**src/rtl/uart_tx_param.sv**
```systemverilog
// uart_tx_param: parametrised UART transmitter with valid/ready input,
// programmable baud divider and configurable frame format. LSB first, idle high.
module uart_tx_param #(
    parameter int CLK_DIV   = 16,
    parameter int DATA_BITS = 8,
    parameter int PARITY    = 0,
    parameter int STOP_BITS = 1
) (
    input  logic                 clk,
    input  logic                 reset_n,
    input  logic [DATA_BITS-1:0] i_tx_data,
    input  logic                 i_tx_valid,
    output logic                 o_tx_ready,
    output logic                 o_tx_serial,
    output logic                 o_tx_active,
    output logic                 o_tx_done
);

    // Elaboration-time parameter checks.
    if (CLK_DIV < 2 || CLK_DIV > 65535) begin : g_bad_clk_div
        $error("uart_tx_param: CLK_DIV must be 2..65535");
    end
    if (DATA_BITS < 5 || DATA_BITS > 9) begin : g_bad_data_bits
        $error("uart_tx_param: DATA_BITS must be 5..9");
    end
    if (PARITY < 0 || PARITY > 2) begin : g_bad_parity
        $error("uart_tx_param: PARITY must be 0, 1 or 2");
    end
    if (STOP_BITS < 1 || STOP_BITS > 2) begin : g_bad_stop_bits
        $error("uart_tx_param: STOP_BITS must be 1 or 2");
    end

    localparam int CW = $clog2(CLK_DIV);
    // Bit index is at least 3 bits wide (DATA_BITS >= 5), so it also counts stop bits.
    localparam int BW = $clog2(DATA_BITS);

    localparam logic [CW-1:0] BAUD_LAST = CW'(CLK_DIV - 1);
    localparam logic [BW-1:0] DATA_LAST = BW'(DATA_BITS - 1);
    localparam logic [BW-1:0] STOP_LAST = BW'(STOP_BITS - 1);

    typedef enum logic [2:0] {
        S_IDLE,
        S_START,
        S_DATA,
        S_PARITY,
        S_STOP
    } state_t;

    state_t                 state_q, state_d;
    logic [CW-1:0]          cnt_q, cnt_d;
    logic [BW-1:0]          idx_q, idx_d;
    logic [DATA_BITS-1:0]   shreg_q, shreg_d;
    logic                   par_q, par_d;
    logic                   serial_q, serial_d;
    logic                   ready_q, ready_d;
    logic                   active_q, active_d;
    logic                   done_q, done_d;
    logic                   baud_wrap;

    assign baud_wrap = (cnt_q == BAUD_LAST);

    // State and output registers; reset drops any frame in flight.
    always_ff @(posedge clk or negedge reset_n) begin
        if (!reset_n) begin
            state_q  <= S_IDLE;
            cnt_q    <= '0;
            idx_q    <= '0;
            shreg_q  <= '0;
            par_q    <= 1'b0;
            serial_q <= 1'b1;
            ready_q  <= 1'b1;
            active_q <= 1'b0;
            done_q   <= 1'b0;
        end else begin
            state_q  <= state_d;
            cnt_q    <= cnt_d;
            idx_q    <= idx_d;
            shreg_q  <= shreg_d;
            par_q    <= par_d;
            serial_q <= serial_d;
            ready_q  <= ready_d;
            active_q <= active_d;
            done_q   <= done_d;
        end
    end

    // Next-state logic: every bit slot lasts CLK_DIV cycles, advancing on baud wrap.
    always_comb begin
        state_d  = state_q;
        cnt_d    = baud_wrap ? '0 : cnt_q + CW'(1);
        idx_d    = idx_q;
        shreg_d  = shreg_q;
        par_d    = par_q;
        serial_d = serial_q;
        ready_d  = ready_q;
        active_d = active_q;
        done_d   = 1'b0;
        case (state_q)
            S_IDLE: begin
                cnt_d    = '0;
                idx_d    = '0;
                serial_d = 1'b1;
                ready_d  = 1'b1;
                active_d = 1'b0;
                if (i_tx_valid && ready_q) begin
                    state_d  = S_START;
                    shreg_d  = i_tx_data;
                    // Odd: bit set when data has an even count of ones.
                    par_d    = (PARITY == 1) ? ~^i_tx_data : ^i_tx_data;
                    serial_d = 1'b0;
                    ready_d  = 1'b0;
                    active_d = 1'b1;
                end
            end
            S_START: begin
                if (baud_wrap) begin
                    state_d  = S_DATA;
                    idx_d    = '0;
                    serial_d = shreg_q[0];
                    shreg_d  = shreg_q >> 1;
                end
            end
            S_DATA: begin
                if (baud_wrap) begin
                    if (idx_q == DATA_LAST) begin
                        idx_d = '0;
                        if (PARITY != 0) begin
                            state_d  = S_PARITY;
                            serial_d = par_q;
                        end else begin
                            state_d  = S_STOP;
                            serial_d = 1'b1;
                        end
                    end else begin
                        idx_d    = idx_q + BW'(1);
                        serial_d = shreg_q[0];
                        shreg_d  = shreg_q >> 1;
                    end
                end
            end
            S_PARITY: begin
                if (baud_wrap) begin
                    state_d  = S_STOP;
                    idx_d    = '0;
                    serial_d = 1'b1;
                end
            end
            S_STOP: begin
                serial_d = 1'b1;
                if (baud_wrap) begin
                    if (idx_q == STOP_LAST) begin
                        state_d  = S_IDLE;
                        idx_d    = '0;
                        done_d   = 1'b1;
                        active_d = 1'b0;
                        ready_d  = 1'b1;
                    end else begin
                        idx_d = idx_q + BW'(1);
                    end
                end
            end
            default: begin
                state_d  = S_IDLE;
                cnt_d    = '0;
                idx_d    = '0;
                serial_d = 1'b1;
                ready_d  = 1'b1;
                active_d = 1'b0;
            end
        endcase
    end

    assign o_tx_ready  = ready_q;
    assign o_tx_serial = serial_q;
    assign o_tx_active = active_q;
    assign o_tx_done   = done_q;

endmodule

```
**config.mk**
```make
export PLATFORM = ihp-sg13g2
export DESIGN_NAME = uart_tx_param
export DESIGN_NICKNAME = d
export VERILOG_FILES = /design/src/rtl/uart_tx_param.sv
export SDC_FILE = /design/constraint.sdc
export NUM_CORES = 1
export LEC_CHECK = 0
export ABC_AREA = 1
export ABC_CLOCK_PERIOD_IN_PS = 1000
export BUFFER_PORTS_ARGS = -buffer_cell sg13g2_buf_2
export CAP_MARGIN = 20
export CORE_UTILIZATION = 51
export DETAILED_ROUTE_END_ITERATION = 10
export PLACE_DENSITY = 0.76
export RECOVER_POWER = 25
export SYNTH_ARGS = -nofsm -noshare
export SYNTH_HDL_FRONTEND = slang
export SYNTH_SLANG_ARGS = --single-unit
```
**constraint.sdc**
```tcl
create_clock -name clk -period 1 [get_ports clk]
set_input_delay 0.2 -clock clk [delete_from_list [all_inputs] [get_ports clk]]
set_output_delay 0.2 -clock clk [all_outputs]
set_load 0.01 [all_outputs]
```
==> flow_summary.json, run 1 <==
{
  "die_x_um": 100.1,
  "metal4WireLength_um": 107,
  "drtAntennaViolNets": 0,
  "slowest_stage": "dfrbpq_2",
  "period_share_pct": 95.23,
  "critPathMaxStageDelay_ns": 0.23,
  "syn_area_um2": 2163,
  "startpoint": "state_q[2]$_DFFE_PN0P_",
  "fin_skew_ns": 0.009833,
  "die_area_um2": 10020,
  "die_y_um": 100.1,
  "wl_metal2_um": 1990,
  "multiInputGateArea_um2": 1063,
  "route.vias.total": 1102,
  "powerDensity_nw_per_um2": 1411,
  "synth_top_cell_by_area": "dfrbpq_1",
  "drive_above_1_share_pct": 29.90,
  "cp-end-kind": "register",
  "numCtsBuffers": 5,
  "maxCapViolCount": 0,
  "hold_path.class": "input port to register",
  "synth_cells": 155,
  "htree_levels": 2,
  "synth_flop_cell": "dfrbpq_1",
  "ys_types": 20,
  "synth_nets": 166,
  "final_cell_count_no_fill": 204,
  "cp_top_family": "simple AND/OR/NAND/NOR gates",
  "grt_setup_unrepaired": "yes",
  "hold_start": "i_tx_data[7]",
  "routedWlPerCell_um": 18.10,
  "fin_crit_ns": 0.9523,
  "worstPathMaxFanout": 7,
  "synth.avg_cell_area_um2": 13.95,
  "root_buffer": "buf_2",
  "ys_ff_latch": 22,
  "routed_via_density": 5.402,
  "critPathLaunchType": "register",
  "maxSlewViolCount": 0,
  "cts.clk_slew.worst_paths_ns": 0.06,
  "grt_use_total_pct": 5.748,
  "setup_viol": 0,
  "clk_path_buf_depth": 2,
  "ioPinCount": 15,
  "synth_most_common_cell": "nand2_1",
  "tightest_slew_ns": 0.2216,
  "p_leak_uw": 0.09138,
  "cp.required_ns": 1.08,
  "wl_metal3_um": 1594,
  "hold_viol": 0,
  "fin_setup_tns_ns": 0,
  "status": "finished clean",
  "critPathKind": "register to register",
  "grt_max_degree": 9,
  "crit_chain": "a21oi_2, buf_2, buf_1, nand3_1, nand2_1, nand3_1, nand2_1",
  "cts_sinks": 22,
  "drcViolationCount": 0,
  "post-place-cells": 185,
  "fmax_mhz": 1050,
  "taps": 0,
  "r2r_start": "state_q[2]$_DFFE_PN0P_",
  "critPathBufInv": 2,
  "crit_arrival_ns": 1.03,
  "dp_hpwl_um": 2901,
  "first_iter_violations": 46,
  "timing.hold.ws_ns": 0.2559,
  "drv_fanout": 0,
  "synth.top_cell.area_share_pct": 49.83,
  "syn_to_final_growth_pct": 22.82,
  "grt_pass1_vias": 1157,
  "finalNetCount": 215,
  "start_util_pct": 55.19,
  "yosys_warnings": 1,
  "yosys-top-cells-count": "54 x nand2_1, 26 x nand3_1, 22 x dfrbpq_1, 14 x nor2_1, 10 x inv_1",
  "fp-row-count": 16,
  "fillers": 202,
  "antenna_found_initial": 0,
  "num_antenna_cells": 0,
  "overflow": 0,
  "dr.pass1.iters": 4,
  "peakVddDrop_v": 0.02033,
  "coreArea_um2": 3919,
  "routabilityCongestion": 0.4506,
  "grt_pass1_wl_um": 6278,
  "seq_area_um2": 1092,
  "io_buffer_count": 14,
  "cts_tree": "built",
  "wl_um": 3692,
  "synth_area_leaders": "dfrbpq_1 50%, nand2_1 18%, nand3_1 11%",
  "relSlewSlack_pct": 91.16,
  "clk_latency_ns": 0.20,
  "yosysSeqAreaShare_pct": 49.83
}
==> cell type report <==
type	instances	area share (%)
Sequential cell	22	41.12
Clock buffer	5	1.708
Inverter	10	2.049
Clock inverter	2	0.4098
Timing Repair Buffer	45	14.69
Multi-Input combinational cell	120	40.03
==> logic make-up (layout without fill, tap and decap cells) <==
family,Yosys count,in the layout,share of synthesized area (%)
xor+xnor,1,1,0.6712
simple gates,114,114,43.04
buf+inv,13,62,4.279
compound gates,5,5,2.179
flops,22,22,49.83
==> power breakdown <==
group / switching [uW] / internal, uW / total (uW)
clock network: 177 / 106 / 283
logic: 900 / 697 / 1600
registers: 163 / 1700 / 1870
==> metrics by stage <==
step | utilization, % | power (uW) | area (um^2) | worst slack, ns
2_1_floorplan | - | 2767 | 2163 | 0.06857
5_1_grt | 67.78 | 4037 | 2656 | -0.01871
3_5_place_dp | 61.11 | 3179 | 2395 | -0.04109
3_3_place_gp | 61.11 | 3121 | 2395 | 0.001417
6_report | 67.78 | 3747 | 2656 | 0.04769
4_1_cts | 63.80 | 3541 | 2500 | 0.001554
==> worst paths after layout <==
check	slack, ns	depth (start not counted)	endpoint
setup / recovery	0.05	7	shreg_q[3]$_DFFE_PN0P_
hold / removal	0.26	4	shreg_q[7]$_DFFE_PN0P_
setup reg to reg	0.05	7	shreg_q[3]$_DFFE_PN0P_
hold reg to reg	0.30	2	shreg_q[4]$_DFFE_PN0P_
max in group asynchronous	0.37	2	o_tx_serial$_DFFE_PN1P_
min in group asynchronous	0.33	1	state_q[2]$_DFFE_PN0P_
==> what timing repair did <==
| action | in CTS | in global routing |
|---|---|---|
| endpoints found under the setup margin | 8 | 20 |
| hold buffers | 0 | 0 |
| setup buffers | 4 | 8 |
| pin swaps | 2 | 10 |
| resized for setup | 3 | 30 |
==> state kept, by name (all words and copies together), names as in the netlist <==
signal,count
shreg_q,8
cnt_q,4
idx_q,3
state_q,3
o_tx_active,1
o_tx_done,1
o_tx_ready,1
o_tx_serial,1
==> worst reg2reg max path, delay by kind of cell (launching register included) <==
kind	cells	stage delay, ns
compound gates	1	0.08
buf+inv	2	0.25
flops	1	0.23
simple gates	4	0.28
==> per-layer routing <==
layer   vias up  track usage [%]  part of all wire (%)
Metal5        -                0                     0
Metal1      616                -                     -
Metal2      463            14.68                    54
Metal4        0                0                   2.9
Metal3       23            9.005                    43
==> placed cells by master (no fill, tap or decap), drive strengths merged <==
cell    count
a21oi       2
nand3b      1
nand4       2
nand2b      1
a22oi       1
o21ai       2
nand2      57
and2        1
inv        12
nor2b       4
nand3      26
buf        50
dfrbpq     22
nor2       16
xnor2       1
nor3        6
(Power assumes the default switching activity.)
==> run 2: changes to the inputs <==
--- a/config.mk
+++ b/config.mk
@@ -5,10 +5,8 @@
 export SDC_FILE = /design/constraint.sdc
 export NUM_CORES = 1
 export LEC_CHECK = 0
-export ABC_AREA = 1
 export ABC_CLOCK_PERIOD_IN_PS = 1000
 export BUFFER_PORTS_ARGS = -buffer_cell sg13g2_buf_2
-export CAP_MARGIN = 20
 export CORE_UTILIZATION = 51
 export DETAILED_ROUTE_END_ITERATION = 10
 export PLACE_DENSITY = 0.76
==> flow_summary.json, run 2 <==
{
  "coreArea_um2": 3861,
  "setup_viol": 0,
  "start_util_pct": 54.56,
  "synth_flop_cell": "dfrbpq_1",
  "dp_hpwl_um": 2541,
  "status": "finished clean",
  "yosysSeqAreaShare_pct": 51.16,
  "clockPowerShare_pct": 19.2,
  "p_leak_uw": 0.1061,
  "ioPinCount": 15,
  "p_int_uw": 1286,
  "grt_pass1_wl_um": 5328,
  "p_switching_uw": 201.8,
  "overflow": 0,
  "cts_tree": "built",
  "grt_setup_unrepaired": "yes",
  "clk_latency_ns": 0.19,
  "layout_common_cells": "19 x buf_2, 19 x buf_1, 17 x dfrbpq_1",
  "routabilityCongestion": 0.4625,
  "power_frac_comb_pct": 2.7,
  "drv_fanout": 0,
  "maxSlewViolCount": 0,
  "synth.top_cell.area_share_pct": 51.16,
  "period_share_pct": 98.42,
  "dr.pass1.iters": 4,
  "die_y_um": 99.27,
  "synth_area_leaders": "dfrbpq_1 51%, mux2_1 13%, a21oi_1 4.7%",
  "peakVddDrop_v": 0.004951,
  "synth_most_common_cell": "dfrbpq_1",
  "hold_path.class": "input port to asynchronous set/reset pin",
  "route.vias.total": 875,
  "yosys_warnings": 1,
  "fmax_mhz": 1016,
  "multiInputGateArea_um2": 907.2,
  "cp-end-kind": "register",
  "die_x_um": 99.27,
  "fin_skew_ns": 0.002364,
  "finalNetCount": 155,
  "htree_levels": 2,
  "taps": 0,
  "io_buffer_count": 14,
  "post-place-cells": 133,
  "routed_via_density": 6.076,
  "synth.avg_cell_area_um2": 19.87,
  "fin_crit_ns": 0.9842,
  "grt_use_total_pct": 5.114,
  "cp.required_ns": 1.08,
  "worstPathMaxFanout": 8,
  "drcViolationCount": 0,
  "maxCapViolCount": 0,
  "synth_top_cell_by_area": "dfrbpq_1",
  "numCtsBuffers": 5,
  "syn_to_final_growth_pct": 13.44,
  "fillers": 198,
  "root_buffer": "buf_2",
  "antenna_found_initial": 0,
  "syn_area_um2": 2107,
  "drive_above_1_share_pct": 23.61,
  "cts_hold_buf": 0,
  "die_area_um2": 9855,
  "seq_area_um2": 1087,
  "tightest_slew_ns": 0.2361,
  "top_register": "shreg_q",
  "cts_sinks": 22,
  "grt_pass1_vias": 905,
  "hold_viol": 0,
  "num_antenna_cells": 0,
  "drtAntennaViolNets": 0,
  "grt_max_degree": 9,
  "crit_arrival_ns": 1.06,
  "first_iter_violations": 67,
  "cts.clk_slew.worst_paths_ns": 0.06,
  "fin_setup_tns_ns": 0,
  "synth_nets": 117,
  "powerDensity_nw_per_um2": 622.9,
  "relSlewSlack_pct": 90.58,
  "swShare_pct": 13.56,
  "final_cell_count_no_fill": 144,
  "fp-row-count": 16,
  "routedWlPerCell_um": 23.19,
  "critPathKind": "register to register",
  "pwr-share-seq_pct": 78.1,
  "clk_path_buf_depth": 2,
  "yosys-top-cells-count": "22 x dfrbpq_1, 15 x mux2_1, 11 x a21oi_1, 8 x nor2_1",
  "ys_ff_latch": 22,
  "reg_top3": "shreg_q: 8 flops, cnt_q: 4 flops",
  "synth_cells": 106,
  "ys_types": 31,
  "critPathLaunchType": "register",
  "largest_register_ffs": 8,
  "wl_um": 3340
}
==> run 2: changes by cell type in the layout (fill, tap and decap cells not counted), sizes merged, moves of 3 or more <==
cell / delta
xor2: +3
mux2: +15
inv: -6
nand2b: +3
nor4: +4
a21o: +4
nand2: -53
nand3: -24
buf: -9
a21oi: +10
nor3: -3
nor2: -7
==> run 2: what timing repair did <==
item                       4_1_cts  5_1_grt
setup endpoints to repair        9       12
resized for setup                3        4
pin swaps                        0        1
setup buffers                    0        4
==> run 2: layer usage <==
metal	vias to the layer above	wire (um)	global-route usage [%]	part of all wire, %
Metal3	24	1327	7.287	40
Metal5	-	0	0	0
Metal1	464	-	-	-
Metal4	0	129	0	3.9
Metal2	387	1883	14.02	56
==> run 2: power groups by stage <==
| stage | Clock [uW] | Sequential [uW] | Combinational, uW |
|---|---|---|---|
| finish | 285 | 1160 | 40.3 |
| global route | 324 | 1160 | 44.7 |
| CTS | 297 | 1160 | 41.3 |
| detailed placement | 0 | 1180 | 41.2 |
| global placement | 0 | 1180 | 39.7 |
| floorplan | 0 | 1180 | 12.4 |
==> run 2: worst paths after layout <==
path	startpoint	cells after the start	end	slack (ns)
worst max-delay path	state_q[1]$_DFFE_PN0P_	5	shreg_q[3]$_DFFE_PN0P_	0.02
worst min register to register	state_q[2]$_DFFE_PN0P_	1	state_q[0]$_DFFE_PN0P_	0.31
worst max register to register	state_q[1]$_DFFE_PN0P_	5	shreg_q[3]$_DFFE_PN0P_	0.02
worst min-delay path	reset_n	1	cnt_q[0]$_DFF_PN0_	0.21
max in group asynchronous	reset_n	2	shreg_q[5]$_DFFE_PN0P_	0.51
min in group clk	i_tx_valid	3	state_q[0]$_DFFE_PN0P_	0.25
==> run 2: final cells by class <==
type,count,area share [%]
clock buffers,5,1.898
clock inverters,2,0.4556
inverters,4,0.9112
multi-input cells,75,37.97
flip-flops and latches,22,45.48
repair buffers,36,13.29
==> run 2: metrics by stage <==
step | worst slack, ns | hold slack, ns | cell area [um^2] | power, uW | util [%]
finish | 0.01577 | 0.2105 | 2390 | 1488 | 61.89
global route | -0.07785 | 0.1841 | 2390 | 1530 | 61.89
CTS | 0.002120 | 0.1746 | 2344 | 1500 | 60.71
detailed placement | -0.02747 | 0.3000 | 2283 | 1222 | 59.12
global placement | 0.001647 | 0.2858 | 2283 | 1220 | 59.12
floorplan | 0.01415 | 0.2947 | 2107 | 1192 | -
==> run 2: critical path, stage by stage (launching register included) <==
cell and delay [ns]:
dfrbpq_2 0.23, buf_1 0.09, a221oi_1 0.20, nand2b_1 0.10, buf_4 0.11, mux2_1 0.14
==> run 2: cell families (layout without fill, tap and decap cells) <==
logic type	Yosys count	count (layout)	share of synthesized area [%]
xor+xnor	4	4	2.756
buf+inv	9	47	6.460
simple gates	35	35	16.45
compound gates	21	21	10.25
flops	22	22	51.16
mux	15	15	12.92
==> run 3: changes to the inputs <==
--- a/config.mk
+++ b/config.mk
@@ -5,12 +5,14 @@
 export SDC_FILE = /design/constraint.sdc
 export NUM_CORES = 1
 export LEC_CHECK = 0
+export ABC_AREA = 1
 export ABC_CLOCK_PERIOD_IN_PS = 1000
 export BUFFER_PORTS_ARGS = -buffer_cell sg13g2_buf_2
 export CORE_UTILIZATION = 51
 export DETAILED_ROUTE_END_ITERATION = 10
 export PLACE_DENSITY = 0.76
 export RECOVER_POWER = 25
+export REMOVE_ABC_BUFFERS = 1
 export SYNTH_ARGS = -nofsm -noshare
 export SYNTH_HDL_FRONTEND = slang
 export SYNTH_SLANG_ARGS = --single-unit
==> flow_summary.json, run 3 (same netlist as run 1, synthesis figures left out) <==
{
  "design_area_um2": 2616,
  "syn_to_final_growth_pct": 20.97,
  "hold_path.class": "input port to register",
  "die_y_um": 100.1,
  "overflow": 0,
  "routed_via_density": 5.726,
  "status": "finished clean",
  "finalNetCount": 212,
  "layout_common_cells": "52 x nand2_1, 26 x nand3_1, 22 x buf_2",
  "power_uw": 3812,
  "relSlewSlack_pct": 91.83,
  "num_antenna_cells": 0,
  "htree_levels": 2,
  "drtAntennaViolNets": 0,
  "clk_path_buf_depth": 2,
  "p_leak_uw": 0.09157,
  "routedWlPerCell_um": 19.41,
  "swShare_pct": 32.31,
  "r2r_setup_slack_ns": 0.03,
  "largest_register_ffs": 8,
  "fmax_mhz": 1033,
  "final_util_pct": 66.76,
  "cts_tree": "built",
  "io_buffer_count": 14,
  "maxCapViolCount": 0,
  "finalWorstSetupSlack_ns": 0.03159,
  "cts_hold_buf": 0,
  "cts.clk_slew.worst_paths_ns": 0.07,
  "metal4WireLength_um": 236,
  "cp.required_ns": 1.08,
  "peakVddDrop_v": 0.01178,
  "fp-row-count": 16,
  "crit_arrival_ns": 1.05,
  "r2r_start": "state_q[0]$_DFFE_PN0P_",
  "taps": 0,
  "p_int_uw": 2580,
  "r2r-end": "shreg_q[2]$_DFFE_PN0P_",
  "reg2reg_depth": 7,
  "wl_um": 3902,
  "clk_latency_ns": 0.20,
  "grt_setup_unrepaired": "yes",
  "wl_metal3_um": 1562,
  "grt_max_degree": 9,
  "startpoint": "state_q[0]$_DFFE_PN0P_",
  "drv_fanout": 0,
  "grt_pass1_wl_um": 6379,
  "grt_use_total_pct": 5.877,
  "powerDensity_nw_per_um2": 1457,
  "root_buffer": "buf_2",
  "fin_crit_ns": 0.9684,
  "critPathKind": "register to register",
  "die_area_um2": 10020,
  "grt_pass1_vias": 1124,
  "dp_slack_ns": -0.06593,
  "mostFrequentLayoutCell": "nand2_1",
  "fillers": 221,
  "first_iter_violations": 72,
  "drive_above_1_share_pct": 22.39,
  "top_register": "shreg_q",
  "cts_sinks": 22,
  "reg_top3": "shreg_q: 8 flops, cnt_q: 4 flops",
  "hold_viol": 0,
  "tightest_slew_ns": 0.2050,
  "wl_metal2_um": 2104,
  "power_frac_comb_pct": 43.7,
  "period_share_pct": 96.84,
  "antenna_found_initial": 0,
  "pwr-share-seq_pct": 48.6,
  "cp-end-kind": "register",
  "fin_skew_ns": 0.01159,
  "route.vias.total": 1151,
  "crit_end": "shreg_q[2]$_DFFE_PN0P_",
  "setup_viol": 0,
  "routabilityCongestion": 0.4529,
  "dr.pass1.iters": 4,
  "worstPathMaxFanout": 6,
  "numCtsBuffers": 5,
  "dpl-instance-area_um2": 2410,
  "dp_hpwl_um": 2906,
  "critPathLaunchType": "register",
  "drcViolationCount": 0,
  "p_switching_uw": 1232,
  "maxSlewViolCount": 0,
  "coreArea_um2": 3919,
  "ioPinCount": 15,
  "clockPowerShare_pct": 7.6,
  "start_util_pct": 55.19,
  "die_x_um": 100.1
}
-- run 3: cell types whose count changed in the layout (fill, tap and decap cells not counted), moves of 3 or more --
cell,change
a21oi_1,-9
nand2_1,+48
nor3_1,+4
nand3_1,+24
nand2_2,+5
mux2_1,-15
nor2_1,+5
a21o_1,-4
xor2_1,-3
buf_2,+3
inv_1,+6
-- run 3: worst max-delay path: stages (launching register included) --
cell	delay (ns)
dfrbpq_2	0.22
buf_1	0.08
nor3_1	0.15
nand2_1	0.11
nand3_1	0.09
buf_4	0.12
nand2_1	0.05
nand2_1	0.04
-- run 3: power groups by stage --
stage | clock network [uW] | registers, uW | logic [uW]
2_1_floorplan | 0 | 1820 | 893
4_1_cts | 296 | 1840 | 1470
3_3_place_gp | 0 | 1850 | 1360
5_1_grt | 334 | 1880 | 1880
3_5_place_dp | 0 | 1860 | 1410
6_report | 291 | 1850 | 1670
-- run 3: repair_timing --
action,in CTS,in global routing
resized for setup,3,12
setup endpoints to repair,8,16
pin swaps,2,4
setup buffers,3,10
cloned,0,0
-- run 3: worst min path at each step --
stage | startpoint | to | slack, ns | cells after the start
CTS | reset_n | shreg_q[3]$_DFFE_PN0P_ | 0.21 | 1
floorplan | cnt_q[0]$_DFF_PN0_ | cnt_q[0]$_DFF_PN0_ | 0.25 | 1
detailed placement | cnt_q[0]$_DFF_PN0_ | cnt_q[0]$_DFF_PN0_ | 0.26 | 1
global route | i_tx_valid | o_tx_ready$_DFFE_PN1P_ | 0.23 | 3
global placement | cnt_q[0]$_DFF_PN0_ | cnt_q[0]$_DFF_PN0_ | 0.26 | 1
finish | i_tx_data[7] | shreg_q[7]$_DFFE_PN0P_ | 0.23 | 4
-- run 3: layout make-up --
class	count	area, um^2	area share (%)
Multi-Input combinational cell	120	1011	38.63
Sequential cell	22	1089	41.61
Timing Repair Buffer	42	406.4	15.53
Clock inverter	2	10.89	0.4161
Clock buffer	5	45.36	1.734
Inverter	10	54.43	2.080
-- run 3: metal layers --
layer	part of all wire, %	GRT usage, %	vias up
Metal1	-	-	614
Metal2	54	15.43	492
Metal3	40	8.892	45
Metal4	6.0	0	0
Metal5	0	0	-
-- run 3: through the flow --
step                hold slack, ns  cells  setup TNS, ns
floorplan                   0.2460    152        -0.7412
CTS                         0.2137    191              0
global placement            0.2554    181       -0.08509
finish                      0.2304    201              0
global route                0.2323    201        -0.5909
detailed placement          0.2615    181        -0.4593
